===== config.mk =====
export PLATFORM = ihp-sg13g2
export DESIGN_NAME = mru_replay_flat
export DESIGN_NICKNAME = d
export VERILOG_FILES = /design/src/rtl/mru_pkg.sv /design/src/rtl/mru_replay_if.sv /design/src/rtl/mru_tick_gen.sv /design/src/rtl/mru_replay.sv /design/src/flat_wrapper.sv
export SDC_FILE = /design/constraint.sdc
export NUM_CORES = 1
export LEC_CHECK = 0
export ABC_AREA = 1
export BUFFER_PORTS_ARGS = -buffer_cell sg13g2_buf_2
export CAP_MARGIN = 20
export CORE_MARGIN = 20
export CORE_UTILIZATION = 25
export CTS_CLUSTER_DIAMETER = 200
export DETAILED_ROUTE_END_ITERATION = 8
export SYNTH_ARGS = -nofsm -noshare
export SYNTH_HDL_FRONTEND = slang
export SYNTH_HIERARCHICAL = 1
export SYNTH_SLANG_ARGS = --single-unit

===== constraint.sdc =====
create_clock -name clk -period 1.8 [get_ports clk]
set_input_delay 0.36 -clock clk [delete_from_list [all_inputs] [get_ports clk]]
set_output_delay 0.36 -clock clk [all_outputs]
set_load 0.03 [all_outputs]

===== src/rtl/mru_pkg.sv =====
// mru_pkg: shared types and helpers for the button MRU history blocks
package mru_pkg;
    localparam int MRU_NUM_BTN = 4;
    typedef logic [1:0] btn_id_t;
    typedef enum logic [1:0] {IDLE, SHOW, GAP, DONE} replay_state_t;
    function automatic logic [MRU_NUM_BTN-1:0] id2led(btn_id_t id);
        return MRU_NUM_BTN'(1) << id;
    endfunction
endpackage


===== src/rtl/mru_replay_if.sv =====
// mru_replay_if: button push / replay request side and LED/status side of mru_replay
interface mru_replay_if import mru_pkg::*; #(parameter int DEPTH = 3);
    logic push_valid;
    btn_id_t push_id;
    logic replay_req;
    logic busy;
    logic done;
    logic [$clog2(DEPTH+1)-1:0] count;
    logic [MRU_NUM_BTN-1:0] l;
    modport master (output push_valid, push_id, replay_req, input busy, done, count, l);
    modport slave (input push_valid, push_id, replay_req, output busy, done, count, l);
endinterface


===== src/rtl/mru_tick_gen.sv =====
// mru_tick_gen: free-running divider, one-cycle tick at count TICK_DIV-1 while enabled
module mru_tick_gen #(parameter int TICK_DIV = 25000000) (
    input  logic clk,
    input  logic rst,
    input  logic en,
    input  logic clr,
    output logic tick
);
    localparam int TW = $clog2(TICK_DIV);
    logic [TW-1:0] cnt;
    assign tick = en && cnt == TW'(TICK_DIV - 1);
    always_ff @(posedge clk or negedge rst)
        if (!rst) cnt <= '0;
        else if (clr) cnt <= '0;
        else if (en) cnt <= tick ? '0 : cnt + 1'b1;
endmodule


===== src/rtl/mru_replay.sv =====
// mru_replay: move-to-front button history shown on LEDs, with paced playback.
// Define MRU_REPLAY_LOOP_EN for looping playback stopped by a new replay_req edge.
module mru_replay import mru_pkg::*; #(
    parameter int DEPTH = 3,
    parameter int TICK_DIV = 25000000
) (
    input logic clk,
    input logic rst,
    mru_replay_if.slave bus
);
    localparam int CW = $clog2(DEPTH+1);
    localparam int IW = $clog2(DEPTH);
`ifdef MRU_REPLAY_LOOP_EN
    localparam bit LOOP = 1'b1;
`else
    localparam bit LOOP = 1'b0;
`endif
    replay_state_t state;
    btn_id_t ent [DEPTH];
    btn_id_t lst [DEPTH];
    logic [DEPTH-1:0] vld, lvld;
    logic [CW-1:0] cnt, lcnt;
    logic [IW-1:0] idx, nidx;
    logic [MRU_NUM_BTN-1:0] idle_led, l_r;
    logic push_ok, hit, last, start, stop, tick, req_q, busy_r, done_r;
    // hit accumulates matches above slot i; slots at or above the match shift, below it stay
    always_comb begin
        push_ok = bus.push_valid && state == IDLE;
        hit = 1'b0;
        lst = ent;
        lvld = vld;
        for (int i = 1; i < DEPTH; i++) begin
            hit = hit | (vld[i-1] && ent[i-1] == bus.push_id);
            lst[i] = (push_ok && !hit) ? ent[i-1] : ent[i];
            lvld[i] = (push_ok && !hit) ? vld[i-1] : vld[i];
        end
        hit = hit | (vld[DEPTH-1] && ent[DEPTH-1] == bus.push_id);
        lst[0] = push_ok ? bus.push_id : ent[0];
        lvld[0] = push_ok | vld[0];
        lcnt = (!push_ok || hit || cnt == CW'(DEPTH)) ? cnt : cnt + 1'b1;
        idle_led = '0;
        for (int i = 0; i < DEPTH; i++) idle_led = idle_led | (lvld[i] ? id2led(lst[i]) : '0);
        last = CW'(idx) == cnt - 1'b1;
        nidx = last ? '0 : idx + 1'b1;
        start = state == IDLE && bus.replay_req && lcnt != '0;
        stop = LOOP && bus.replay_req && !req_q;
    end
    mru_tick_gen #(.TICK_DIV(TICK_DIV)) u_tick (
        .clk(clk), .rst(rst), .en(state != IDLE), .clr(start), .tick(tick)
    );
    always_ff @(posedge clk or negedge rst) begin
        if (!rst) begin
            state <= IDLE;
            for (int i = 0; i < DEPTH; i++) ent[i] <= '0;
            vld <= '0;
            cnt <= '0;
            idx <= '0;
            l_r <= '0;
            busy_r <= 1'b0;
            done_r <= 1'b0;
            req_q <= 1'b0;
        end else begin
            ent <= lst;
            vld <= lvld;
            cnt <= lcnt;
            req_q <= bus.replay_req;
            case (state)
                IDLE: begin
                    state <= !bus.replay_req ? IDLE : (lcnt != '0 ? SHOW : DONE);
                    idx <= '0;
                    l_r <= !bus.replay_req ? idle_led : (lcnt != '0 ? id2led(lst[0]) : '0);
                    busy_r <= bus.replay_req;
                    done_r <= bus.replay_req && lcnt == '0;
                end
                SHOW: begin
                    if (stop || (tick && last && !LOOP)) begin
                        state <= DONE;
                        done_r <= 1'b1;
                        l_r <= '0;
                    end else if (tick) begin
                        state <= GAP;
                        l_r <= '0;
                    end
                end
                GAP: begin
                    if (stop) begin
                        state <= DONE;
                        done_r <= 1'b1;
                    end else if (tick) begin
                        state <= SHOW;
                        idx <= nidx;
                        l_r <= id2led(ent[nidx]);
                    end
                end
                DONE: begin
                    state <= IDLE;
                    busy_r <= 1'b0;
                    done_r <= 1'b0;
                    l_r <= idle_led;
                end
            endcase
        end
    end
    assign bus.l = l_r;
    assign bus.busy = busy_r;
    assign bus.done = done_r;
    assign bus.count = cnt;
endmodule


===== src/flat_wrapper.sv =====
// flat-port wrapper written by rule: the top's interface ports become plain ports
module mru_replay_flat import mru_pkg::*;
#(
    parameter int DEPTH = 3,
    parameter int TICK_DIV = 25000000
)
  (clk, rst, bus_push_valid, bus_push_id, bus_replay_req, bus_busy, bus_done, bus_count, bus_l);
  mru_replay_if #(.DEPTH(DEPTH)) bus_i ();
  input logic clk;
  input logic rst;
  input wire logic [$bits(bus_i.push_valid)-1:0] bus_push_valid;
  input wire logic [$bits(bus_i.push_id)-1:0] bus_push_id;
  input wire logic [$bits(bus_i.replay_req)-1:0] bus_replay_req;
  output wire logic [$bits(bus_i.busy)-1:0] bus_busy;
  output wire logic [$bits(bus_i.done)-1:0] bus_done;
  output wire logic [$bits(bus_i.count)-1:0] bus_count;
  output wire logic [$bits(bus_i.l)-1:0] bus_l;
  assign bus_i.push_valid = bus_push_valid;
  assign bus_i.push_id = bus_push_id;
  assign bus_i.replay_req = bus_replay_req;
  assign bus_busy = bus_i.busy;
  assign bus_done = bus_i.done;
  assign bus_count = bus_i.count;
  assign bus_l = bus_i.l;
  mru_replay #(.DEPTH(DEPTH), .TICK_DIV(TICK_DIV)) u_core (.clk(clk), .rst(rst), .bus(bus_i));
endmodule

* After elaboration in Yosys (flattened, before gate mapping)
Cells that the tools add are included.
** Cells by class
- Mux-type cells :: 33
- Order comparisons :: 1
- Equality and inequality tests :: 12
- Reductions and logical operators :: 26
- Bitwise logic cells :: 7
- $add $sub $neg :: 4
- Shifts and indexed selects :: 4
** Operators with widths (count)
- 25-bit 2-to-1 mux :: 3
- 4-bit 2-to-1 mux :: 8
- 2-bit 2-to-1 mux :: 13
- 25-bit by 1-bit adder with 25-bit output (second input constant) :: 1
- 25-bit == test (second input constant) :: 1
- 4-bit case mux with 4 select lines :: 1
- 1-bit by 2-bit << shifter with 4-bit output (first input constant) :: 4
- 1-bit logical AND :: 11
- 2-bit nonzero test :: 5
- 2-bit == test :: 4
- 4-bit OR :: 2
- 2-bit case mux with 4 select lines :: 1
- 2-bit == test (second input constant) :: 3
- 2-bit AND reduction :: 3
- 2-bit by 1-bit adder with 2-bit output (second input constant) :: 2
- 2-bit binary-select mux with 2-bit select :: 1
- 2-bit logical NOT :: 2
- 2-bit by 1-bit inequality test with 1-bit output (second input constant) :: 2
- 2-bit case mux with 2 select lines :: 1
- 3-bit greater-or-equal comparator (second input constant) :: 1
- 1-bit logical NOT :: 3
- 1-bit 2-to-1 mux :: 3
- 3-bit by 1-bit inequality test with 1-bit output (second input constant) :: 1
- 2-bit NOT with 3-bit output :: 1
- other kinds (7) :: 10
** Storage, ports and cells
- Output and inout bits :: 8
- Word-level logic and storage cells :: 98
- Flip-flop bits (word level) :: 46

* Logic depth before layout (Yosys ltp)
Gate-level depths: netlist (run 1).
- Depth after elaboration :: 11
- Depth in mapped cells :: 18

* Hierarchy
The synthesis (run 1) kept the hierarchy.
** By module, submodules not included
- mru_replay :: area each 2424.0 um2, times used 1, cells each 194
- mru_tick_gen :: area each 2333.3 um2, times used 1, cells each 159

* Worst setup path before layout (run 1)
OpenSTA, ideal clock, no wires.
- Kind :: in2reg
- Start point :: input port bus_push_id[0]
- End point :: register u_core.u_tick.cnt[21]
- Setup time :: 0.118 ns
- Path buffers :: 0
- Arrival :: 1.618 ns
- Slack :: 0.064 ns
- Stages on the path :: 16
- Cell sequence :: inv_1 > nand2_1 > nand2_1 > nor2b_1 > a21oi_1 > nand3_1 > nand3_1 > nand2_1 > inv_1 > nor2_1 > inv_1 > nand4_1 > nor3_2 > and2_1 > nor2_1 > nor2_2
** On the way
- Longest elaborated chain between the ends :: 10
** RTL lines
- start, declared :: line flat_wrapper.sv:12 : input wire logic [$bits(bus_i.push_id)-1:0] bus_push_id;
- 2-bit == test :: line mru_replay.sv:33 : hit = hit | (vld[i-1] && ent[i-1] == bus.push_id);
- 1-bit logical AND :: line mru_replay.sv:33
- 1-bit OR :: line mru_replay.sv:33
- 1-bit OR (*) :: line mru_replay.sv:37 : hit = hit | (vld[DEPTH-1] && ent[DEPTH-1] == bus.push_id);
- 1-bit logical OR (*) (2 in a row) :: line mru_replay.sv:40 : lcnt = (!push_ok || hit || cnt == CW'(DEPTH)) ? cnt : cnt + 1'b1;
- 2-bit 2-to-1 mux (*) :: line mru_replay.sv:40
- 2-bit nonzero test (*) :: line mru_replay.sv:45 : start = state == IDLE && bus.replay_req && lcnt != '0;
- 1-bit logical AND (*) :: line mru_replay.sv:45
- net u_core.start :: line mru_replay.sv:25 : logic push_ok, hit, last, start, stop, tick, req_q, busy_r, done_r;
- 25-bit 2-to-1 mux or 2-bit nonzero test (tied branches)
- end signal, assigned :: line mru_tick_gen.sv:15 : else if (en) cnt <= tick ? '0 : cnt + 1'b1;
- end, declared :: line mru_tick_gen.sv:10 : logic [TW-1:0] cnt;
The timed path passes the listed nets; every way through them passes the cells marked *.
A chain may end at the register's enable or synchronous reset.

* Worst setup path in the final report (run 1)
- Start point :: register u_core.state[0]
- End point :: register u_core.u_tick.cnt[19]
** On the way
- Longest elaborated chain between the ends :: 9
** RTL lines
- start, declared :: line mru_replay.sv:18 : replay_state_t state;
- start signal, assigned :: line mru_replay.sv:69 : state <= !bus.replay_req ? IDLE : (lcnt != '0 ? SHOW : DONE);
- 2-bit logical NOT (*) :: line mru_replay.sv:28, mru_replay.sv:45
- 1-bit logical AND :: line mru_replay.sv:28 : push_ok = bus.push_valid && state == IDLE;
- 1-bit logical NOT :: line mru_replay.sv:40
- 1-bit logical OR (2 in a row) :: line mru_replay.sv:40
- 2-bit 2-to-1 mux :: line mru_replay.sv:40
- 2-bit nonzero test :: line mru_replay.sv:45
- 1-bit logical AND (*) :: line mru_replay.sv:45
- net u_core.start :: line mru_replay.sv:25
- 25-bit 2-to-1 mux or 2-bit nonzero test (tied branches)
The timed path passes the listed nets; every way through them passes the cells marked *. The select of a mux whose other input is x is not followed.

==> results of run 1 <==
## cell usage after synthesis
master	instances	area share
nand2_1	78	0.12
inv_1	50	0.057
dfrbpq_1	46	0.47
nor2_1	39	0.059
nand3_1	30	0.057
a21oi_1	18	0.034
nor3_1	16	0.031
nor2b_1	14	0.027
o21ai_1	14	0.027
nand2b_1	11	0.021
and3_1	4	0.011
nor2_2	4	0.0092
xnor2_1	4	0.012
nand2_2	3	0.0069
nand4_1	3	0.0069
a21o_1	2	0.0053
a221oi_1	2	0.0061
and2_1	2	0.0038
nand3b_1	2	0.0053
nor2b_2	2	0.0053
nor3_2	2	0.0069
xor2_1	2	0.0061
a22oi_1	1	0.0023
buf_1	1	0.0015
inv_2	1	0.0015
nor4_1	1	0.0023
or2_1	1	0.0019
## worst paths after layout
| check | from | endpoint | slack, ns |
|---|---|---|---|
| min reg2reg | u_core/bus.done | u_core/bus.done | 0.30 |
| max reg2reg | u_core/state[0] | u_core/u_tick/cnt[19] | 0.19 |
| max | u_core/state[0] | u_core/u_tick/cnt[19] | 0.19 |
| min in group asynchronous | rst | u_core/u_tick/cnt[6] | 0.37 |
| max in group asynchronous | rst | u_core/bus.busy | 0.96 |
| min | u_core/bus.done | u_core/bus.done | 0.30 |
## cell type report
type,count,area (sq um)
inverter,51,283
clock buffer,9,131
timing repair buffer,43,357
sequential,46,2260
fill,1254,13000
clock inverter,2,10.9
multi-input combinational,255,2230
## metal layers
metal | part of all wire | vias to the layer above
Metal5 | 0 | -
Metal4 | 0.010 | 0
Metal3 | 0.43 | 28
Metal2 | 0.56 | 1072
Metal1 | - | 1279
## report_power, final
group | internal, uW | switching [uW]
registers | 1740 | 121
logic | 388 | 641
clock network | 187 | 233
total | 2310 | 995
## sequential cells by signal, summed over array words and instances (netlist names)
| signal | cells |
|---|---|
| u_core/bus.l | 4 |
| u_core/bus.busy | 1 |
| u_core/u_tick/cnt | 25 |
| u_core/ent | 6 |
| u_core/idx | 2 |
| u_core/vld | 3 |
| u_core/state | 2 |
| u_core/bus.done | 1 |
| u_core/bus.count | 2 |
## logic make-up (layout without fill, tap and decap cells)
family | Yosys count | in the layout
and+or+nand+nor | 212 | 212
DFF | 46 | 46
buffers and inverters | 52 | 105
xor gates and xnor gates | 6 | 6
AOI/OAI and AO/OA | 37 | 37
## through the flow
| stage | hold slack, ns | total power, uW | TNS, ns | std cells |
|---|---|---|---|---|
| finish | 0.304 | 3310 | 0 | 406 |
| global route | 0.330 | 3500 | 0 | 406 |
| CTS | 0.310 | 3300 | 0 | 403 |
| detailed placement | 0.295 | 2880 | -0.146 | 392 |
| global placement | 0.283 | 2860 | 0 | 392 |
| floorplan | 0.270 | 2570 | 0 | 353 |
## worst reg2reg max path, stage by stage (launching register included)
cell	delay (ns)
dfrbpq_2	0.21
nor2_2	0.12
nand2_2	0.08
a21oi_2	0.08
nand3_1	0.11
nand3_1	0.08
nand2_1	0.07
inv_1	0.05
nor2_1	0.05
inv_1	0.04
nand4_1	0.16
buf_1	0.12
inv_1	0.04
nand2_1	0.05
inv_1	0.06
nand3_1	0.10
a21oi_1	0.08
## timing repair
item / CTS / global route
resized for setup: 0 / 9
setup buffers: 0 / 3
endpoints found under the setup margin: 0 / 10
==> results.yml, run 1 <==
run_status:
  status: "complete, no violations"
placement:
  place_hpwl_um: 6600
  place_congestion: 0.461
  dp_slack_ns: -0.0353
  placed_cell_area_sq_um: 5070
  port_buffers: 13
final_layout:
  layout-drive-gt1-share: 0.111
  diodes: 0
  final_common_cell: "nand2_1"
  syn_to_final_growth_pct: 10.7
  nets: 412
  final_cell_mix: "nand2_1, inv_1, dfrbpq_1"
  final_util: 0.289
  final_cell_area_sq_um: 5270
worst_setup_path:
  critPathSlowestCell: "dfrbpq_2"
  cp_cell_sequence: "nor2_2 -> nand2_2 -> a21oi_2 -> nand3_1 -> nand3_1 -> nand2_1 -> inv_1 -> nor2_1 -> inv_1 -> nand4_1 -> buf_1 -> inv_1 -> nand2_1 -> inv_1 -> nand3_1 -> a21oi_1"
  r2r_cells: 16
  crit_cells: 16
  critical_path.startpoint_type: "flop"
  critical-path-top-delay-family: "simple AND/OR/NAND/NOR gates"
  cpMostUsedCell: "inv_1"
  worstSetupEndpointType: "flop"
  cp.required_ns: 1.91
  arrival_ns: 1.72
  path_class: "reg2reg"
  cp.buffers_inverters: 5
  worst_path_largest_cell_delay_ns: 0.21
  cp_max_fo: 6
sta:
  finalWorstSetupSlack_ns: 0.193
  layout_min_cycle_time_ns: 1.61
  rsz0062_at_grt: "no"
  finalSetupViolCount: 0
  drv_fanout: 0
  finalHoldViolCount: 0
  finClkSkew_ns: 0.00748
  timing.fmax_mhz: 622
  slew_headroom: 0.897
  worst_pin_slew_ns: 0.257
  drv_slew: 0
  finalCritPeriodShare: 0.893
logic_synthesis:
  syn-instance-count: 353
  synth_comb_area_leader: "simple AND/OR/NAND/NOR gates"
  synth-simple-area-share: 0.373
  syn_area_per_cell_sq_um: 13.5
  ys_seq_area_frac: 0.474
  synth_fp_nets: 359
  synthMuxAreaShare: 0
  ys_ff_latch: 46
  synth-compound-area-share: 0.0747
  ys_types: 27
  synth_xor_area_frac: 0.0183
  yosysWarnings: 5
  syn_area_sq_um: 4760
route:
  drt_iter0_markers: 89
  drc: 0
  vias_per_cell: 5.86
  wirelength_metal2_um: 4700
  antenna_left: 0
  avgRoutedWirePerCell_um: 20.6
  routed_wl_um: 8350
  routed-wl-metal3_um: 3570
  wl_metal4_um: 84
  vias: 2379
  drtPass1Iterations: 4
global_route:
  grt_max_degree: 9
  grt_use_metal2: 0.0934
  top_usage_layer: "Metal2"
  grt_usage: 0.0371
  metal4_usage: 0
  grt_overflow: 0
  antenna_found_initial: 0
  grt_pass1_vias: 2340
  grt_use_metal3: 0.0588
  grt_first_pass_wirelength_um: 13400
floorplanning:
  die_y_um: 178
  core-area_sq_um: 18200
  start_util: 0.261
  io-pin-count: 14
  core.rowCount: 35
  nWellTaps: 0
  die_x_um: 178
  die-area_sq_um: 31700
job:
  drv_cap: 0
clocking:
  cts_tree: "done"
  cts.path.max_buffers: 2
  clk_pin_slew_ns: 0.05
  cts_buffers: 9
  cts_num_sinks: 46
  clock_latency_ns: 0.24
  ctsHoldBuffers: 0
  cts_htree_levels: 3
  cts-root-buf: "buf_4"
worst_hold_path:
  hp-class: "reg2reg"
  whs_path_depth: 2
power:
  ir_worst_vdd_uv: 9630
  leakagePower_uw: 0.825
  cellPowerDensity_nw_per_um2: 629
Power figures use the tool's default switching activity.
==> run 2: changes to the inputs <==
--- a/config.mk
+++ b/config.mk
@@ -8,10 +8,13 @@
 export ABC_AREA = 1
 export BUFFER_PORTS_ARGS = -buffer_cell sg13g2_buf_2
 export CAP_MARGIN = 20
+export CELL_PAD_IN_SITES_DETAIL_PLACEMENT = 1
+export CELL_PAD_IN_SITES_GLOBAL_PLACEMENT = 1
 export CORE_MARGIN = 20
 export CORE_UTILIZATION = 25
 export CTS_CLUSTER_DIAMETER = 200
 export DETAILED_ROUTE_END_ITERATION = 8
+export PLACE_DENSITY_LB_ADDON = 0.1
 export SYNTH_ARGS = -nofsm -noshare
 export SYNTH_HDL_FRONTEND = slang
 export SYNTH_HIERARCHICAL = 1
==> constraint.sdc (replaced) <==
create_clock -name clk -period 1.6 [get_ports clk]
set_input_delay 0.32 -clock clk [delete_from_list [all_inputs] [get_ports clk]]
set_output_delay 0.32 -clock clk [all_outputs]
set_load 0.03 [all_outputs]
==> results.yml, run 2 (same netlist as run 1, synthesis figures left out) <==
worst_setup_path:
  cp_max_fo: 7
  cp.buffers_inverters: 4
  cp_cell_sequence: "inv_2 -> nand2_2 -> nor2b_2 -> a21oi_2 -> nand3_1 -> nand3_1 -> nand2_2 -> inv_2 -> nor2_2 -> inv_2 -> nand4_1 -> nor3_2 -> buf_8 -> and2_2 -> nor2_2 -> nor2_2"
  critPathSlowestCell: "dfrbpq_2"
  worst_path_largest_cell_delay_ns: 0.21
  arrival_ns: 1.62
  path_class: "reg2reg"
  worstSetupEndpointType: "flop"
  critical-path-top-delay-family: "simple AND/OR/NAND/NOR gates"
  cp.required_ns: 1.72
  critical_path.startpoint_type: "flop"
route:
  wl_metal4_um: 124
  vias: 2412
  avgRoutedWirePerCell_um: 23.0
  routed-wl-metal3_um: 4070
  drc: 0
  vias_per_cell: 5.54
  antenna_left: 0
  drtPass1Iterations: 4
  wirelength_metal2_um: 5830
  routed_wl_um: 10000
  drt_iter0_markers: 80
final_layout:
  regArea_sq_um: 2260
  nets: 441
  layout-drive-gt1-share: 0.191
  diodes: 0
  top_register: "u_core/u_tick/cnt"
  largest_register_ffs: 25
  multi_input_area_sq_um: 2330
  final_cell_mix: "nand2_1, buf_1, inv_1"
  final_common_cell: "nand2_1"
  syn_to_final_growth_pct: 18.3
  final_util: 0.309
  nFillCells: 1385
floorplanning:
  die_x_um: 178
  nWellTaps: 0
  core-area_sq_um: 18200
  die_y_um: 178
  start_util: 0.261
  die-area_sq_um: 31700
  io-pin-count: 14
  core.rowCount: 35
sta:
  finalHoldViolCount: 0
  drv_fanout: 0
  timing.fmax_mhz: 666
  tns_ns: 0
  drv_slew: 0
  rsz0062_at_grt: "yes"
  worst_pin_slew_ns: 0.253
  layout_min_cycle_time_ns: 1.50
  finalSetupViolCount: 0
  finClkSkew_ns: 0.00294
  finalCritPeriodShare: 0.938
  slew_headroom: 0.899
placement:
  port_buffers: 13
  place_hpwl_um: 7990
  place_congestion: 0.455
clocking:
  cts_buffers: 9
  cts_num_sinks: 46
  cts_tree: "done"
  cts.path.max_buffers: 2
  cts_htree_levels: 3
  cts-root-buf: "buf_4"
  ctsHoldBuffers: 0
  clock_latency_ns: 0.23
  clk_pin_slew_ns: 0.05
power:
  cellPowerDensity_nw_per_um2: 704
  leakagePower_uw: 0.764
  ir_worst_vdd_uv: 7110
worst_hold_path:
  hp-class: "reg2reg"
global_route:
  grt_first_pass_wirelength_um: 16100
  grt_max_degree: 9
  antenna_found_initial: 0
  grt_pass1_vias: 2638
  grt_usage: 0.0454
  grt_overflow: 0
run_status:
  status: "complete, no violations"
job:
  drv_cap: 0
==> run 2: cell count changes in the layout (fill, tap and decap cells not counted), sizes merged <==
| cell | change |
|---|---|
| buf | +29 |
==> run 2: worst register-to-register path, delay by kind of cell (launching register included) <==
family | cells | stage delay [ns]
buffers and inverters | 4 | 0.23
AOI/OAI and AO/OA | 1 | 0.07
and+or+nand+nor | 11 | 0.88
DFF | 1 | 0.21
==> run 2: per-stage QoR <==
step / instance area (sq um) / setup WS [ns] / instances / total power [uW] / hold WS, ns
global route: 5630 / -0.0560 / 435 / 4250 / 0.319
finish: 5630 / 0.0989 / 435 / 3960 / 0.303
CTS: 5490 / 0.0150 / 433 / 3910 / 0.300
global placement: 5280 / -0.160 / 414 / 3400 / 0.284
detailed placement: 5280 / -0.225 / 414 / 3400 / 0.292
floorplan: 4790 / -0.0521 / 353 / 2900 / 0.270
==> run 2: final timing paths <==
kind	startpoint	end	slack, ns	depth (start not counted)
min	u_core/u_tick/cnt[19]	u_core/u_tick/cnt[19]	0.30	2
min in group asynchronous	rst	u_core/u_tick/cnt[19]	0.33	1
max in group asynchronous	rst	u_core/bus.count[0]	0.91	3
max	u_core/ent[4]	u_core/u_tick/cnt[21]	0.1	16
max reg2reg	u_core/ent[4]	u_core/u_tick/cnt[21]	0.1	16
min reg2reg	u_core/u_tick/cnt[19]	u_core/u_tick/cnt[19]	0.30	2
==> run 2: where the power goes <==
group | total [uW] | switching (uW) | internal, uW
registers | 2070 | 115 | 1960
clock network | 475 | 264 | 211
logic | 1410 | 857 | 555
==> run 2: area by class of cell <==
| cell class | instances | area share |
|---|---|---|
| multi-input cells | 255 | 0.413 |
| flip-flops and latches | 46 | 0.401 |
| clock inverters | 2 | 0.00193 |
| inverters | 51 | 0.0539 |
| clock buffers | 9 | 0.0232 |
| repair buffers | 72 | 0.106 |
==> run 2: repair_timing <==
item | in CTS | in global routing
pin swaps | 2 | 8
resized for setup | 4 | 35
endpoints found under the setup margin | 6 | 19
setup buffers | 8 | 4
endpoints found under the hold margin | 0 | 0
==> run 2: layer usage <==
layer   global-route usage  part of all wire  up-vias
Metal5                   0                 0        -
Metal4                   0             0.012        0
Metal3              0.0677              0.41       13
Metal2               0.120              0.58     1066
Metal1                   -                 -     1333
